--- src/rtl/hmmm_program_loader.sv ---
// Serial program loader for the hmmm core: deserialises address/data frames from
// the programming pins and owns the instruction-memory write port while loading.
module hmmm_program_loader #(
   parameter int ADDR_W  = 8,
   parameter int DATA_W  = 16,
   parameter int TIMEOUT = 1024
) (
   input  logic              clk,
   input  logic              rst_n,
   input  logic              pgrm_addr,
   input  logic              pgrm_data,
   input  logic              cpu_idle,
   input  logic              mem_ready,
   output logic              cpu_hold,
   output logic              mem_we,
   output logic [ADDR_W-1:0] mem_addr,
   output logic [DATA_W-1:0] mem_wdata,
   output logic              frame_err,
   output logic [7:0]        words_loaded
);

   localparam int FRAME_W = ADDR_W + DATA_W;
   localparam int CNT_W   = $clog2(FRAME_W + 1);
   localparam int TO_W    = $clog2(TIMEOUT);

   localparam logic [CNT_W-1:0]  LAST_BIT  = CNT_W'(FRAME_W);
   localparam logic [TO_W-1:0]   TO_LIMIT  = TO_W'(TIMEOUT - 1);
   localparam logic [ADDR_W-1:0] CMD_ADDR  = '1;
   localparam logic [DATA_W-1:0] CMD_START = DATA_W'(1);
   localparam logic [DATA_W-1:0] CMD_STOP  = '0;

   typedef enum logic [2:0] {
      IDLE,
      RUN,
      SHIFT,
      WAIT_IDLE,
      WRITE
   } state_t;

   state_t             state;
   logic               addr_s1, addr_s2, addr_s3;
   logic               data_s1, data_s2;
   logic               ser_edge;
   logic [FRAME_W-1:0] shreg;
   logic [CNT_W-1:0]   bitcnt;
   logic [TO_W-1:0]    tcnt;
   logic [ADDR_W-1:0]  frame_addr;
   logic [DATA_W-1:0]  frame_data;

   // Pad signals are asynchronous; the third address flop only serves edge detection.
   always_ff @(posedge clk or negedge rst_n) begin
      if (!rst_n) begin
         addr_s1 <= 1'b0;
         addr_s2 <= 1'b0;
         addr_s3 <= 1'b0;
         data_s1 <= 1'b0;
         data_s2 <= 1'b0;
      end else begin
         addr_s1 <= pgrm_addr;
         addr_s2 <= addr_s1;
         addr_s3 <= addr_s2;
         data_s1 <= pgrm_data;
         data_s2 <= data_s1;
      end
   end

   assign ser_edge   = addr_s2 & ~addr_s3;
   assign frame_addr = shreg[FRAME_W-1:DATA_W];
   assign frame_data = shreg[DATA_W-1:0];

   always_ff @(posedge clk or negedge rst_n) begin
      if (!rst_n) begin
         state        <= IDLE;
         cpu_hold     <= 1'b1;
         mem_we       <= 1'b0;
         mem_addr     <= '0;
         mem_wdata    <= '0;
         frame_err    <= 1'b0;
         words_loaded <= '0;
         shreg        <= '0;
         bitcnt       <= '0;
         tcnt         <= '0;
      end else begin
         frame_err <= 1'b0;
         case (state)
            IDLE, RUN: begin
               if (ser_edge) begin
                  shreg    <= {{(FRAME_W-1){1'b0}}, data_s2};
                  bitcnt   <= CNT_W'(1);
                  tcnt     <= '0;
                  cpu_hold <= 1'b1;
                  state    <= SHIFT;
               end
            end

            SHIFT: begin
               if (bitcnt == LAST_BIT) begin
                  // A bit arriving while the full frame is being decoded has nowhere to go.
                  if (ser_edge) begin
                     frame_err <= 1'b1;
                  end
                  bitcnt <= '0;
                  if (frame_addr == CMD_ADDR) begin
                     if (frame_data == CMD_START) begin
                        cpu_hold <= 1'b0;
                        state    <= RUN;
                     end else if (frame_data == CMD_STOP) begin
                        state <= IDLE;
                     end else begin
                        frame_err <= 1'b1;
                        state     <= IDLE;
                     end
                  end else begin
                     mem_addr  <= frame_addr;
                     mem_wdata <= frame_data;
                     state     <= WAIT_IDLE;
                  end
               end else if (ser_edge) begin
                  shreg  <= {shreg[FRAME_W-2:0], data_s2};
                  bitcnt <= bitcnt + CNT_W'(1);
                  tcnt   <= '0;
               end else if (tcnt == TO_LIMIT) begin
                  frame_err <= 1'b1;
                  shreg     <= '0;
                  bitcnt    <= '0;
                  tcnt      <= '0;
                  state     <= IDLE;
               end else begin
                  tcnt <= tcnt + TO_W'(1);
               end
            end

            WAIT_IDLE: begin
               if (ser_edge) begin
                  frame_err <= 1'b1;
               end
               if (cpu_idle) begin
                  mem_we <= 1'b1;
                  state  <= WRITE;
               end
            end

            WRITE: begin
               if (ser_edge) begin
                  frame_err <= 1'b1;
               end
               if (mem_ready) begin
                  mem_we <= 1'b0;
                  if (words_loaded != 8'hFF) begin
                     words_loaded <= words_loaded + 8'd1;
                  end
                  state <= IDLE;
               end
            end

            default: begin
               mem_we   <= 1'b0;
               cpu_hold <= 1'b1;
               state    <= IDLE;
            end
         endcase
      end
   end

endmodule

--- config.mk ---
export PLATFORM = ihp-sg13g2
export DESIGN_NAME = hmmm_program_loader
export DESIGN_NICKNAME = d
export VERILOG_FILES = /design/src/rtl/hmmm_program_loader.sv
export SDC_FILE = /design/constraint.sdc
export NUM_CORES = 1
export LEC_CHECK = 0
export CAP_MARGIN = 20
export CELL_PAD_IN_SITES_DETAIL_PLACEMENT = 0
export CELL_PAD_IN_SITES_GLOBAL_PLACEMENT = 1
export CORE_AREA = 35 35 166 169
export CTS_CLUSTER_SIZE = 8
export DETAILED_ROUTE_END_ITERATION = 16
export DIE_AREA = 0 0 201 204
export DONT_BUFFER_PORTS = 1
export GPL_ROUTABILITY_DRIVEN = 0
export PLACE_DENSITY = 0.76
export SETUP_SLACK_MARGIN = 0.15
export SLEW_MARGIN = 5
export SYNTH_ARGS = -nofsm -noshare
export SYNTH_HDL_FRONTEND = slang
export SYNTH_SLANG_ARGS = --single-unit
--- constraint.sdc ---
create_clock -name clk -period 1.15 [get_ports clk]
set_input_delay 0.115 -clock clk [delete_from_list [all_inputs] [get_ports clk]]
set_output_delay 0.115 -clock clk [all_outputs]
set_load 0.05 [all_outputs]
# == Word level (Yosys, flattened, before mapping) ==
# Index checks and enable logic that the tools add are counted.
# op_classes
n_addsub,3
eq_ne,20
mux,40
bitwise,5
reduce_logical,14
# ops
operator,n
24-bit two-way mux,4
24-bit case mux with 2 select lines,1
10-bit two-way mux,4
3-bit two-way mux,7
5-bit two-way mux,4
10-bit case mux with 2 select lines,1
"16-bit by 1-bit == test with 1-bit output, second input constant",1
16-bit logical NOT,1
3-bit AND reduction,5
1-bit two-way mux,14
"2-bit inequality test, second input constant",7
3-bit case mux with 4 select lines,1
"10-bit by 1-bit adder with 10-bit output, second input constant",1
"10-bit == test, second input constant",1
5-bit case mux with 2 select lines,1
5-bit AND reduction,2
"3-bit inequality test, second input constant",3
"8-bit by 1-bit adder with 8-bit output, second input constant",1
"8-bit == test, second input constant",1
"8-bit inequality test, second input constant",1
"3-bit by 2-bit == test with 1-bit output, second input constant",2
1-bit case mux with 3 select lines,2
"5-bit by 1-bit adder with 5-bit output, second input constant",1
"5-bit == test, second input constant",1
other kinds (11),15
# word_totals
register_bits,82
in_bits,6
output_inout_bits,35
wordCells,97

# == Longest topological paths before layout ==
# Gate-level depths: netlist of the first run.
# logic_depth
word_depth,8
ltp_mapped,8

# == Worst setup path after synthesis of the first run ==
# OpenSTA, ideal clock, no wires.
# synth_timing
kind,register to register
start,register tcnt[0]
end,register shreg[16]
setup_ns,0.122
arrival_time_ns,1.059
slack_ns,-0.031
path_stages_with_launch,7
path_buffers,1
path_cell_list,dfrbpq_1 -> nand3_1 -> nor4_2 -> nor2_1 -> nor3_2 -> buf_8 -> o21ai_1
# synth_via
elab_chain_cells,3
# synth_rtl
element,line,source
start: declaration,46,logic [TO_W-1:0] tcnt;
start signal: assignment,129,tcnt <= tcnt + TO_W'(1);
10-bit == test,122,end else if (tcnt == TO_LIMIT) begin
3-bit inequality test (no source line),-,
4-bit AND reduction (no source line),-,
end signal: assignment,88,"shreg <= {{(FRAME_W-1){1'b0}}, data_s2};"
end signal: assignment,119,"shreg <= {shreg[FRAME_W-2:0], data_s2};"
end: declaration,44,logic [FRAME_W-1:0] shreg;
# Every way passes these cells.
# A chain may end at the register's enable or synchronous reset.

# == Worst setup path in the final report of the first run ==
# layout_timing
start,register state[1]
end,register mem_wdata[1]
# layout_via
elab_chain_cells,2
# layout_rtl
element,line,source
start: declaration,40,state_t state;
start signal: assignment,73,state <= IDLE;
start signal: assignment,92,state <= SHIFT;
start signal: assignment,106,state <= RUN;
3-bit by 2-bit == test with 1-bit output,85,case (state)
3-bit AND reduction (no source line),-,
end signal: assignment,115,mem_wdata <= frame_data;
end: declaration,17,"output logic [DATA_W-1:0] mem_wdata,"
# Every way passes these cells.

==> metrics.md, run 1 <==
| Metric | Value |
|---|---|
| Util after Layout | 51.3% |
| Die ar. | 0.0410 sq mm |
| Final Worst Setup Slack | 49.3 ps |
| Total number of yosys warnings | 1 |
| Synth cell types | 32 |
| Hpwl dp | 8560 um |
| Taps Inserted | 0 |
| Worst relative slew slack | 86.6% |
| Switching Power | 1.62 mW |
| P&R area growth vs syn | 27.5% |
| Root buffer cell | buf_4 |
| Crit end category | register |
| Worst reg-to-reg setup slack | 50 ps |
| LEAKAGE | 574 nW |
| Syn_nets | 374 |
| Antenna-violating nets left | 0 |
| Final net count | 487 |
| # IOs | 41 |
| Metal3 Routed Length | 6080 um |
| F_max | 0.908 GHz |
| Peak VDD IR | 0.00770 V |
| P per Cell Area | 890 mW/mm^2 |
| Minimum clock period | 1100 ps |
| Layout cell share with drive strength beyond 1 | 23.7% |
| Die Wd | 201 um |
| Setup TNS | 0 ps |
| Total track usage | 4.14% |
| Cell Rows | 34 |
| Routed wl Metal4 | 296 um |
| Yosys top cell by area | dfrbpq_1 |
| Final Hold Violating Endpoints | 46 |
| First drt pass iteration count | 4 |
| Hold WC Path Type | input port to asynchronous set/reset pin |
| Hold WS | -93.8 ps |
| Crit Path Class | register to register |
| Clock transition at the registers of the reported paths | 40 ps |
| Number of CTS-inserted buffers | 17 |
| Clk buf depth | 2 |
| # diodes | 0 |
| Vias in the first global route | 3031 |
| Residual DRC | 0 |
| Failing checks | hold timing, fanout limit |
| Post-Synthesis Cell Area | 0.00675 sq mm |
| Clock sinks | 82 |
| Post-synth top area share | 59.5% |
| Largest net degree at the start of global routing | 83 |
| Mapped Avg Cell Area | 18.3 sq um |
| Placed instance count | 420 |
| Multi-input logic area | 0.00265 sq mm |
| Initial antenna violation count | 0 |
| Global-route wire length before repair | 19600 um |
| Core area | 0.0168 sq mm |
| CTS tree | built |
| Final Slew Violations | 0 |
| Fillers | 905 |
| Proportion of power drawn by the clock network | 24.2% |
| Final setup fails | 0 |
| Worst Tran Pin Value | 335 ps |
| Register area | 0.00404 sq mm |
| Data required, critical path | 1360 ps |
| Ranking of synthesized cells by area | dfrbpq_1 (60%), mux2_1 (6.2%), o21ai_1 (5.5%), nand2_1 (4.7%), a21oi_1 (2.7%) |
| Max layer used | Metal4 |
| Initial core utilization | 40.2% |
| Mapped Cells | 368 |
| DR vias/cell | 6.00 |
| Max cap viols | 0 |
| GR Overflow Total | 0 |
| Skew final | 7.88 ps |
| Top FF cell, synth | dfrbpq_1 |
| Dpl ws | 2.94 ps |
| Comb pwr share | 21.0% |
| FF-to-FF End | mem_wdata[1] |
| Register area share after synthesis | 59.5% |
| DR vias | 2963 |
| Total Wirelength | 12700 um |
| Outcome | finished, violations left |
| CP arrival | 1310 ps |
| Startpoint types | register |
| RSZ-0062 raised after global routing | yes |
| Int Pwr | 6.04 mW |
| Worst r2r src | state[1] |
| Worst-case reg-to-reg path depth | 6 |
| Per-cell routed wire length | 25.7 um |
| Clock latency on the worst-skew pair | 330 ps |
| Finished Layout Cells | 494 |
| Drt initial violations | 90 |
| Sw Share | 21.1% |
| Die Height | 204 um |
| Buffers on Ports | 0 |
| Power share of the sequential group | 54.8% |
| Metal2 WL | 6330 um |
| Synth Register Bits | 82 |
| H-tree level count | 4 |
| Critical Path Start | state[1] |
| Period utilization | 95.7% |
| Max-fanout violation count | 2 |
| Top fanout value on the critical path | 5 |
flip-flops by register name, indices dropped and copies added (netlist names), 3 cells and up:
register and cells:
mem_addr 8, mem_wdata 16, words_loaded 8, state 3, shreg 24, tcnt 10
bitcnt 5
logic make-up after synthesis:
| group | synth area share (%) |
|---|---|
| and+or+nand+nor | 18.6 |
| xor gates and xnor gates | 0.860 |
| muxes | 6.18 |
| AOI/OAI and AO/OA | 10.1 |
| buffers and inverters | 4.70 |
| DFF | 59.5 |
layout by cell type (no fill, tap or decap), types with 2 or more instances in the layout:
cell	instances
a21o_1	4
a21oi_1	12
a21oi_2	8
a22oi_1	6
and3_1	2
buf_1	67
buf_16	6
buf_2	20
buf_8	27
dfrbpq_1	67
dfrbpq_2	15
dlygate4sd3_1	4
inv_1	46
mux2_1	23
nand2_1	40
nand2_2	4
nand2b_1	6
nand3_1	15
nand3b_1	4
nand4_1	5
nor2_1	15
nor2_2	10
nor2b_1	3
nor2b_2	5
nor3_1	4
nor3_2	9
nor4_2	7
o21ai_1	41
or2_1	3
or3_1	3
xnor2_1	3
worst max-delay path by stage:
stage / endpoint / slack [ps] / depth (start not counted)
final: mem_wdata[1] / 50 / 6
after global routing: shreg[14] / -20 / 7
after CTS: shreg[20] / 60 / 7
after detailed placement: mem_wdata[2] / 3 / 5
after global placement: tcnt[2] / 40 / 6
after floorplan: shreg[16] / -10 / 6
synth_stat cells, types with 5 or more instances:
library cell	number
dfrbpq_1	82
nand2_1	44
o21ai_1	41
inv_1	33
nor2_1	24
mux2_1	23
a21oi_1	20
nand3_1	15
nor3_1	12
nand2b_1	7
a22oi_1	6
buf_2	6
nor2b_1	6
nor4_1	6
buf_1	5
nand4_1	5
cell type report:
| cell class | count | share of cell area (%) |
|---|---|---|
| Sequential cell | 82 | 47.0 |
| Multi-Input combinational cell | 240 | 30.8 |
| Timing Repair Buffer | 107 | 14.6 |
| Clock buffer | 18 | 4.64 |
| Inverter | 33 | 2.11 |
| Clock inverter | 14 | 0.885 |
per-stage QoR:
stage | power (mW) | instance area, sq um
global route | 7.97 | 8610
finish | 7.66 | 8610
global placement | 5.28 | 7220
CTS | 7.45 | 8260
floorplan | 4.92 | 6840
detailed placement | 5.31 | 7220
routing by layer:
metal | track usage [%] | vias to the layer above
Metal2 | 9.37 | 1342
Metal1 | - | 1571
Metal3 | 7.34 | 50
Metal5 | 0 | -
Metal4 | 0.0211 | 0
repair_timing:
item / CTS / global route
pin swaps: 32 / 27
gates resized for setup: 58 / 31
cloned: 0 / 0
hold buffers: 4 / 1
hold endpoints to repair: 88 / 36
endpoints found under the setup margin: 71 / 74
setup buffers: 21 / 16
critical path, cell delays in order (launching register included):
cell and delay, ps:
dfrbpq_2 200, nor2b_2 150, buf_1 90, and4_2 200, buf_8 110, buf_16 70, mux2_1 150
power by group through the flow:
stage	Clock, mW	Combinational (mW)	Sequential (mW)
2_1_floorplan	0	0.661	4.26
3_3_place_gp	0	1.05	4.23
3_5_place_dp	0	1.07	4.24
4_1_cts	1.90	1.35	4.19
5_1_grt	2.02	1.74	4.21
6_report	1.85	1.61	4.20
Power figures use the tool's default switching activity.
==> run 2: changes to the inputs <==
--- a/config.mk
+++ b/config.mk
@@ -8,13 +8,13 @@
 export CAP_MARGIN = 20
 export CELL_PAD_IN_SITES_DETAIL_PLACEMENT = 0
 export CELL_PAD_IN_SITES_GLOBAL_PLACEMENT = 1
-export CORE_AREA = 35 35 166 169
+export CORE_AREA = 18 18 142 145
 export CTS_CLUSTER_SIZE = 8
 export DETAILED_ROUTE_END_ITERATION = 16
-export DIE_AREA = 0 0 201 204
+export DIE_AREA = 0 0 160 163
 export DONT_BUFFER_PORTS = 1
 export GPL_ROUTABILITY_DRIVEN = 0
-export PLACE_DENSITY = 0.76
+export PLACE_DENSITY = 0.83
 export SETUP_SLACK_MARGIN = 0.15
 export SLEW_MARGIN = 5
 export SYNTH_ARGS = -nofsm -noshare
==> run 2 against run 1 <==
Effect of this change: register-to-register slack lost 130 ps; largest power group unchanged; the flow finishes with violations (hold timing, fanout limit, setup timing); highest routed layer unchanged; sequential power is essentially flat; total power grew 1.8%; count of clock-buffer cells in the layout is the same; combinational power grew 7%; largest cell class unchanged; clock skew shrank 2.1 ps.
==> metrics.md, run 2 (synthesis results as in run 1) <==
| Metric | Value |
|---|---|
| Root buffer cell | buf_4 |
| FF-to-FF End | tcnt[8] |
| CTS tree | built |
| Die Wd | 160 um (-20%) |
| Minimum clock period | 1230 ps (+125 ps) |
| Residual DRC | 0 (unchanged) |
| Hold-fix buffers, CTS | 4 (unchanged) |
| Comb pwr share | 22.2% (+1.2 points) |
| Clk buf depth | 2 (unchanged) |
| # IOs | 41 (unchanged) |
| DR vias | 3047 (+2.8%) |
| Switching Power | 1.67 mW (+2.8%) |
| Antenna-violating nets left | 0 (unchanged) |
| Biggest regs | shreg: 24 flops, mem_wdata: 16 flops, tcnt: 10 flops |
| DR vias/cell | 6.09 (+1.6%) |
| Final Worst Setup Slack | -75.9 ps (-125 ps) |
| Cell count along the critical path | 8 (+2) |
| Commonest non-fill, non-tap cell in the layout | buf_1 |
| Critical Path Start | state[1] |
| Worst r2r src | state[1] |
| CP arrival | 1440 ps (+130 ps) |
| Final Slew Violations | 0 (unchanged) |
| Failing checks | hold timing, fanout limit, setup timing |
| First drt pass iteration count | 4 (unchanged) |
| Max-fanout violation count | 1 (-1) |
| Final setup fails | 22 (+22) |
| Final Hold Violating Endpoints | 82 (+78%) |
| Int Pwr | 6.14 mW (+1.6%) |
| Worst Tran Pin Value | 303 ps (-32.6 ps) |
| F_max | 0.816 GHz (-10%) |
| Worst-case reg-to-reg path depth | 8 (+2) |
| Data required, critical path | 1360 ps (about the same) |
| Core area | 0.0154 sq mm (-8.3%) |
| Drt initial violations | 232 (+160%) |
| Proportion of power drawn by the clock network | 24.0% (-0.2 points) |
| Peak VDD IR | 0.0135 V (+76%) |
| LEAKAGE | 488 nW (-15%) |
| Per-cell routed wire length | 24.4 um (-5.1%) |
| P per Cell Area | 896 mW/mm^2 (+0.59%) |
| Taps Inserted | 0 (unchanged) |
| Buffers on Ports | 0 (unchanged) |
| Vias in the first global route | 3020 (-0.36%) |
| Biggest register | shreg |
| Max cap viols | 0 (unchanged) |
| Startpoint types | register |
| Global-route wire length before repair | 19500 um (-0.51%) |
| Most frequent cells in the layout | buf_1 (73), dfrbpq_1 (69), inv_1 (46), o21ai_1 (41) |
| Crit Path Class | register to register |
| Sw Share | 21.4% (+0.21 points) |
| RSZ-0062 raised after global routing | yes |
| GR Overflow Total | 0 (unchanged) |
| CP top delay family | simple AND/OR/NAND/NOR gates |
| Power consumption | 7.81 mW (+1.8%) |
| Clock transition at the registers of the reported paths | 40 ps (about the same) |
| Initial antenna violation count | 0 (unchanged) |
| Crit end category | register |
| Util after Layout | 56.6% (+5.3 points) |
| Hold WS | -117 ps (-23.4 ps) |
| Crit-path max cell delay | 220 ps (+20 ps) |
| Total track usage | 6.48% (+2.3 points) |
| Largest net degree at the start of global routing | 83 (unchanged) |
| Clock latency on the worst-skew pair | 340 ps (about the same) |
| Worst reg-to-reg setup slack | -80 ps (-130 ps) |
| Total Wirelength | 12200 um (-4.0%) |
| Number of CTS-inserted buffers | 17 (unchanged) |
| Buf/Inv on CP | 4 (+1) |
| Setup TNS | -667 ps (-667 ps) |
| Initial core utilization | 43.9% (+3.6 points) |
| # diodes | 0 (unchanged) |
| Top fanout value on the critical path | 5 (unchanged) |
| Crit path max-delay cell type | nand3b_1 |
| Outcome | finished, violations left |
| Hpwl dp | 7680 um (-10%) |
| Period utilization | 107% (+11 points) |
| Die Height | 163 um (-20%) |
| Fillers | 772 (-15%) |
| Die ar. | 0.0261 sq mm (-36%) |
| Layout cell share with drive strength beyond 1 | 24.4% (+0.72 points) |
| Cell Rows | 33 (-2.9%) |
| Clock sinks | 82 (unchanged) |
| Hold WC Path Type | input port to asynchronous set/reset pin |
| Power share of the sequential group | 53.8% (-1.0 points) |
| Metal2 WL | 6510 um (+2.7%) |
| Max layer used | Metal4 |
| Final net count | 493 (+1.2%) |
| Worst relative slew slack | 87.9% (+1.3 points) |
| CP Cell Sequence | nor2b_2 > nand3b_1 > buf_2 > buf_2 > buf_8 > o21ai_1 > inv_1 > a21oi_2 |
| H-tree level count | 4 (unchanged) |
| Skew final | 5.78 ps (-2.11 ps) |
| Routed wl Metal4 | 424 um (+43%) |
| Max reg flops | 24 (unchanged) |
| Most frequent CP cell | buf_2 |
| Metal3 Routed Length | 5270 um (-13%) |
| P&R area growth vs syn | 29.1% |
==> run 2: worst max path at each step <==
stage,to,slack (ps)
3_3_place_gp,mem_wdata[12],8
6_report,tcnt[8],-80
2_1_floorplan,shreg[16],-10
5_1_grt,tcnt[8],-150
3_5_place_dp,mem_wdata[10],-10
4_1_cts,mem_addr[0],50
==> run 2: per-stage QoR <==
step | instance area, sq um | hold slack (ps) | setup slack [ps] | std cells
2_1_floorplan | 6840 | 147 | -11.7 | 368
3_3_place_gp | 7230 | 147 | 7.97 | 420
3_5_place_dp | 7230 | 147 | -11.6 | 420
4_1_cts | 8360 | -105 | 53.1 | 484
5_1_grt | 8710 | -133 | -147 | 500
6_report | 8710 | -117 | -75.9 | 500
==> run 2: worst reg2reg max path: cells and delay by family, from the launching register on <==
family / cells / stage delay (ps)
AO/OA/AOI/OAI: 2 / 160
buffers and inverters: 4 / 380
flip-flops: 1 / 200
AND/OR/NAND/NOR: 2 / 380
==> run 2: layout make-up <==
type                    count  area [sq um]  area share (%)
clock buffers              18           399            4.58
clock inverters            14          76.2           0.874
inverters                  33           181            2.08
multi-input cells         240          2670            30.7
flip-flops and latches     82          4040            46.4
repair buffers            113          1340            15.4
==> run 2: timing repair <==
action | in CTS | in global routing
setup buffers | 28 | 16
pin swaps | 33 | 24
resized for setup | 63 | 33
endpoints found under the setup margin | 69 | 75
endpoints found under the hold margin | 87 | 82
==> run 2: layer usage <==
metal,GRT usage [%],vias up
Metal4,0.0710,0
Metal3,9.86,81
Metal5,0,-
Metal1,-,1578
Metal2,16.9,1388
==> run 2: power groups by stage <==
| stage | combinational [mW] | sequential [mW] | clock [mW] |
|---|---|---|---|
| after global placement | 1.02 | 4.23 | 0 |
| after CTS | 1.46 | 4.20 | 1.93 |
| after global routing | 1.86 | 4.21 | 2.05 |
| after floorplan | 0.661 | 4.26 | 0 |
| final | 1.73 | 4.20 | 1.87 |
| after detailed placement | 1.05 | 4.23 | 0 |
==> run 3: changes to the inputs <==
--- a/config.mk
+++ b/config.mk
@@ -6,12 +6,10 @@
 export NUM_CORES = 1
 export LEC_CHECK = 0
 export CAP_MARGIN = 20
-export CELL_PAD_IN_SITES_DETAIL_PLACEMENT = 0
-export CELL_PAD_IN_SITES_GLOBAL_PLACEMENT = 1
-export CORE_AREA = 18 18 142 145
+export CORE_AREA = 18 18 130 133
 export CTS_CLUSTER_SIZE = 8
 export DETAILED_ROUTE_END_ITERATION = 16
-export DIE_AREA = 0 0 160 163
+export DIE_AREA = 0 0 148 151
 export DONT_BUFFER_PORTS = 1
 export GPL_ROUTABILITY_DRIVEN = 0
 export PLACE_DENSITY = 0.83
==> run 3 against run 2 <==
Effect of this change: the flow finishes with violations (hold timing, fanout limit); critical path depth decreased by 2; maximum frequency increased by 7.3%; worst hold slack worse by 4.7 ps; sequential power about the same; utilization rose by 11 points; highest routed layer unchanged.
==> metrics.md, run 3 (synthesis results as in run 1) <==
| Metric | Value |
|---|---|
| Crit end category | register |
| Worst-case reg-to-reg path depth | 6 (-2) |
| Worst Tran Pin Value | 322 ps (+19.7 ps) |
| Period utilization | 99.4% (-7.2 points) |
| Layout cell share with drive strength beyond 1 | 25.3% (+0.91 points) |
| Data required, critical path | 1370 ps (about the same) |
| Largest net degree at the start of global routing | 83 (unchanged) |
| Hold WS | -122 ps (-4.70 ps) |
| Final net count | 484 (-1.8%) |
| Residual DRC | 0 (unchanged) |
| Total track usage | 7.80% (+1.3 points) |
| Hpwl dp | 7720 um (+0.43%) |
| Crit Path Class | register to register |
| First drt pass iteration count | 4 (unchanged) |
| Final Hold Violating Endpoints | 82 (unchanged) |
| Drt initial violations | 236 (+1.7%) |
| Initial core utilization | 53.5% (+9.6 points) |
| Commonest non-fill, non-tap cell in the layout | buf_1 |
| Outcome | finished, violations left |
| Biggest register | shreg |
| Crit path max-delay cell type | dfrbpq_2 |
| Taps Inserted | 0 (unchanged) |
| Antenna-violating nets left | 0 (unchanged) |
| # IOs | 41 (unchanged) |
| DR vias | 3081 (+1.1%) |
| Max reg flops | 24 (unchanged) |
| Crit-path max cell delay | 200 ps (-20 ps) |
| Peak VDD IR | 0.00640 V (-53%) |
| # diodes | 0 (unchanged) |
| Biggest regs | shreg: 24 flops, mem_wdata: 16 flops, tcnt: 10 flops |
| Max cap viols | 0 (unchanged) |
| Vias in the first global route | 3065 (+1.5%) |
| Register area | 0.00406 sq mm (+0.45%) |
| GR Overflow Total | 0 (unchanged) |
| Cell Rows | 30 (-9.1%) |
| LEAKAGE | 330 nW (-32%) |
| Final setup fails | 0 (-100%) |
| Die ar. | 0.0223 sq mm (-14%) |
| Skew final | 3.82 ps (-1.96 ps) |
| Per-cell routed wire length | 25.7 um (+5.2%) |
| Number of CTS-inserted buffers | 17 (unchanged) |
| Fillers | 524 (-32%) |
| Max-fanout violation count | 1 (unchanged) |
| Final Slew Violations | 0 (unchanged) |
| H-tree level count | 4 (unchanged) |
| Clock latency on the worst-skew pair | 340 ps (about the same) |
| CP arrival | 1360 ps (-80 ps) |
| Setup TNS | 0 ps (+667 ps) |
| Top fanout value on the critical path | 8 (+3) |
| Most frequent cells in the layout | buf_1 (60), dfrbpq_1 (59), inv_1 (47), nand2_1 (41), o21ai_1 (41) |
| RSZ-0062 raised after global routing | yes |
| Initial antenna violation count | 0 (unchanged) |
| Global-route wire length before repair | 19500 um (+0.37%) |
| Worst reg-to-reg setup slack | 7 ps (+80 ps) |
| Clk buf depth | 2 (unchanged) |
| Worst relative slew slack | 87.1% (-0.79 points) |
| CP Cell Sequence | nor2b_2 > buf_1 > and4_2 > buf_8 > buf_16 > mux2_1 |
| Die Height | 151 um (-7.4%) |
| Total Wirelength | 12600 um (+3.1%) |
| Util after Layout | 67.8% (+11 points) |
| Die Wd | 148 um (-7.5%) |
| Minimum clock period | 1140 ps (-83.2 ps) |
| CTS tree | built |
| P&R area growth vs syn | 26.9% |
| Root buffer cell | buf_4 |
| Buffers on Ports | 0 (unchanged) |
| Multi-input logic area | 0.00262 sq mm (-1.8%) |
| Startpoint types | register |
| Core area | 0.0126 sq mm (-18%) |
| Clock sinks | 82 (unchanged) |
| Clock transition at the registers of the reported paths | 40 ps (about the same) |
| Hold-fix buffers, CTS | 4 (unchanged) |
| F_max | 0.875 GHz (+7.3%) |
| DR vias/cell | 6.29 (+3.2%) |
| Hold WC Path Type | input port to asynchronous set/reset pin |
| Failing checks | hold timing, fanout limit |
| P per Cell Area | 893 mW/mm^2 (-0.26%) |
==> run 3: cell types whose count changed in the layout (fill, tap and decap cells not counted), sizes merged <==
cell  before  now
buf      127  117
==> run 3: timing repair <==
action | CTS | global route
gates cloned | 0 | 0
pin swaps | 31 | 19
endpoints found under the hold margin | 88 | 82
endpoints found under the setup margin | 70 | 73
setup buffers | 35 | 13
gates resized for setup | 64 | 30
==> run 3: critical path, delay by kind of cell, from the launching register on <==
kind,cells,cell delay (ps)
flops,1,200
buf+inv,3,300
mux,1,150
simple gates,2,360
==> run 3: layout make-up <==
cell class	instances	share of cell area, %
flip-flops and latches	82	47.4
multi-input cells	240	30.6
clock buffers	17	4.58
repair buffers	104	14.4
inverters	33	2.10
clock inverters	14	0.890
==> run 3: metrics by stage <==
| stage | power, mW | setup slack [ps] | cells | cell area [sq um] |
|---|---|---|---|---|
| after global routing | 7.93 | -49.3 | 490 | 8570 |
| after floorplan | 4.92 | -11.7 | 368 | 6840 |
| final | 7.65 | 7.27 | 490 | 8570 |
| after global placement | 5.11 | 37.1 | 407 | 7080 |
| after CTS | 7.46 | 95.2 | 477 | 8270 |
| after detailed placement | 5.16 | -8.39 | 407 | 7080 |
==> run 3: report_power, final <==
group / internal, mW / switching (mW)
sequential: 4.12 / 0.102
combinational: 0.809 / 0.771
clock: 1.09 / 0.761
total: 6.02 / 1.63
==> run 3: final timing paths <==
kind	from	endpoint
worst max-delay path	state[1]	mem_wdata[8]
worst min-delay path	rst_n	words_loaded[5]
worst max register to register	state[1]	mem_wdata[8]
worst min register to register	data_s1	data_s2
max in group asynchronous	rst_n	mem_wdata[8]
min in group clk	mem_ready	state[0]
==> run 3: per-layer routing <==
metal | wire, um | GRT usage (%) | up-vias | share of wire (%)
Metal5 | 0 | 0 | - | 0
Metal4 | 490 | 0.299 | 0 | 3.9
Metal1 | - | - | 1561 | -
Metal3 | 5040 | 11.5 | 101 | 40
Metal2 | 7050 | 20.7 | 1419 | 56
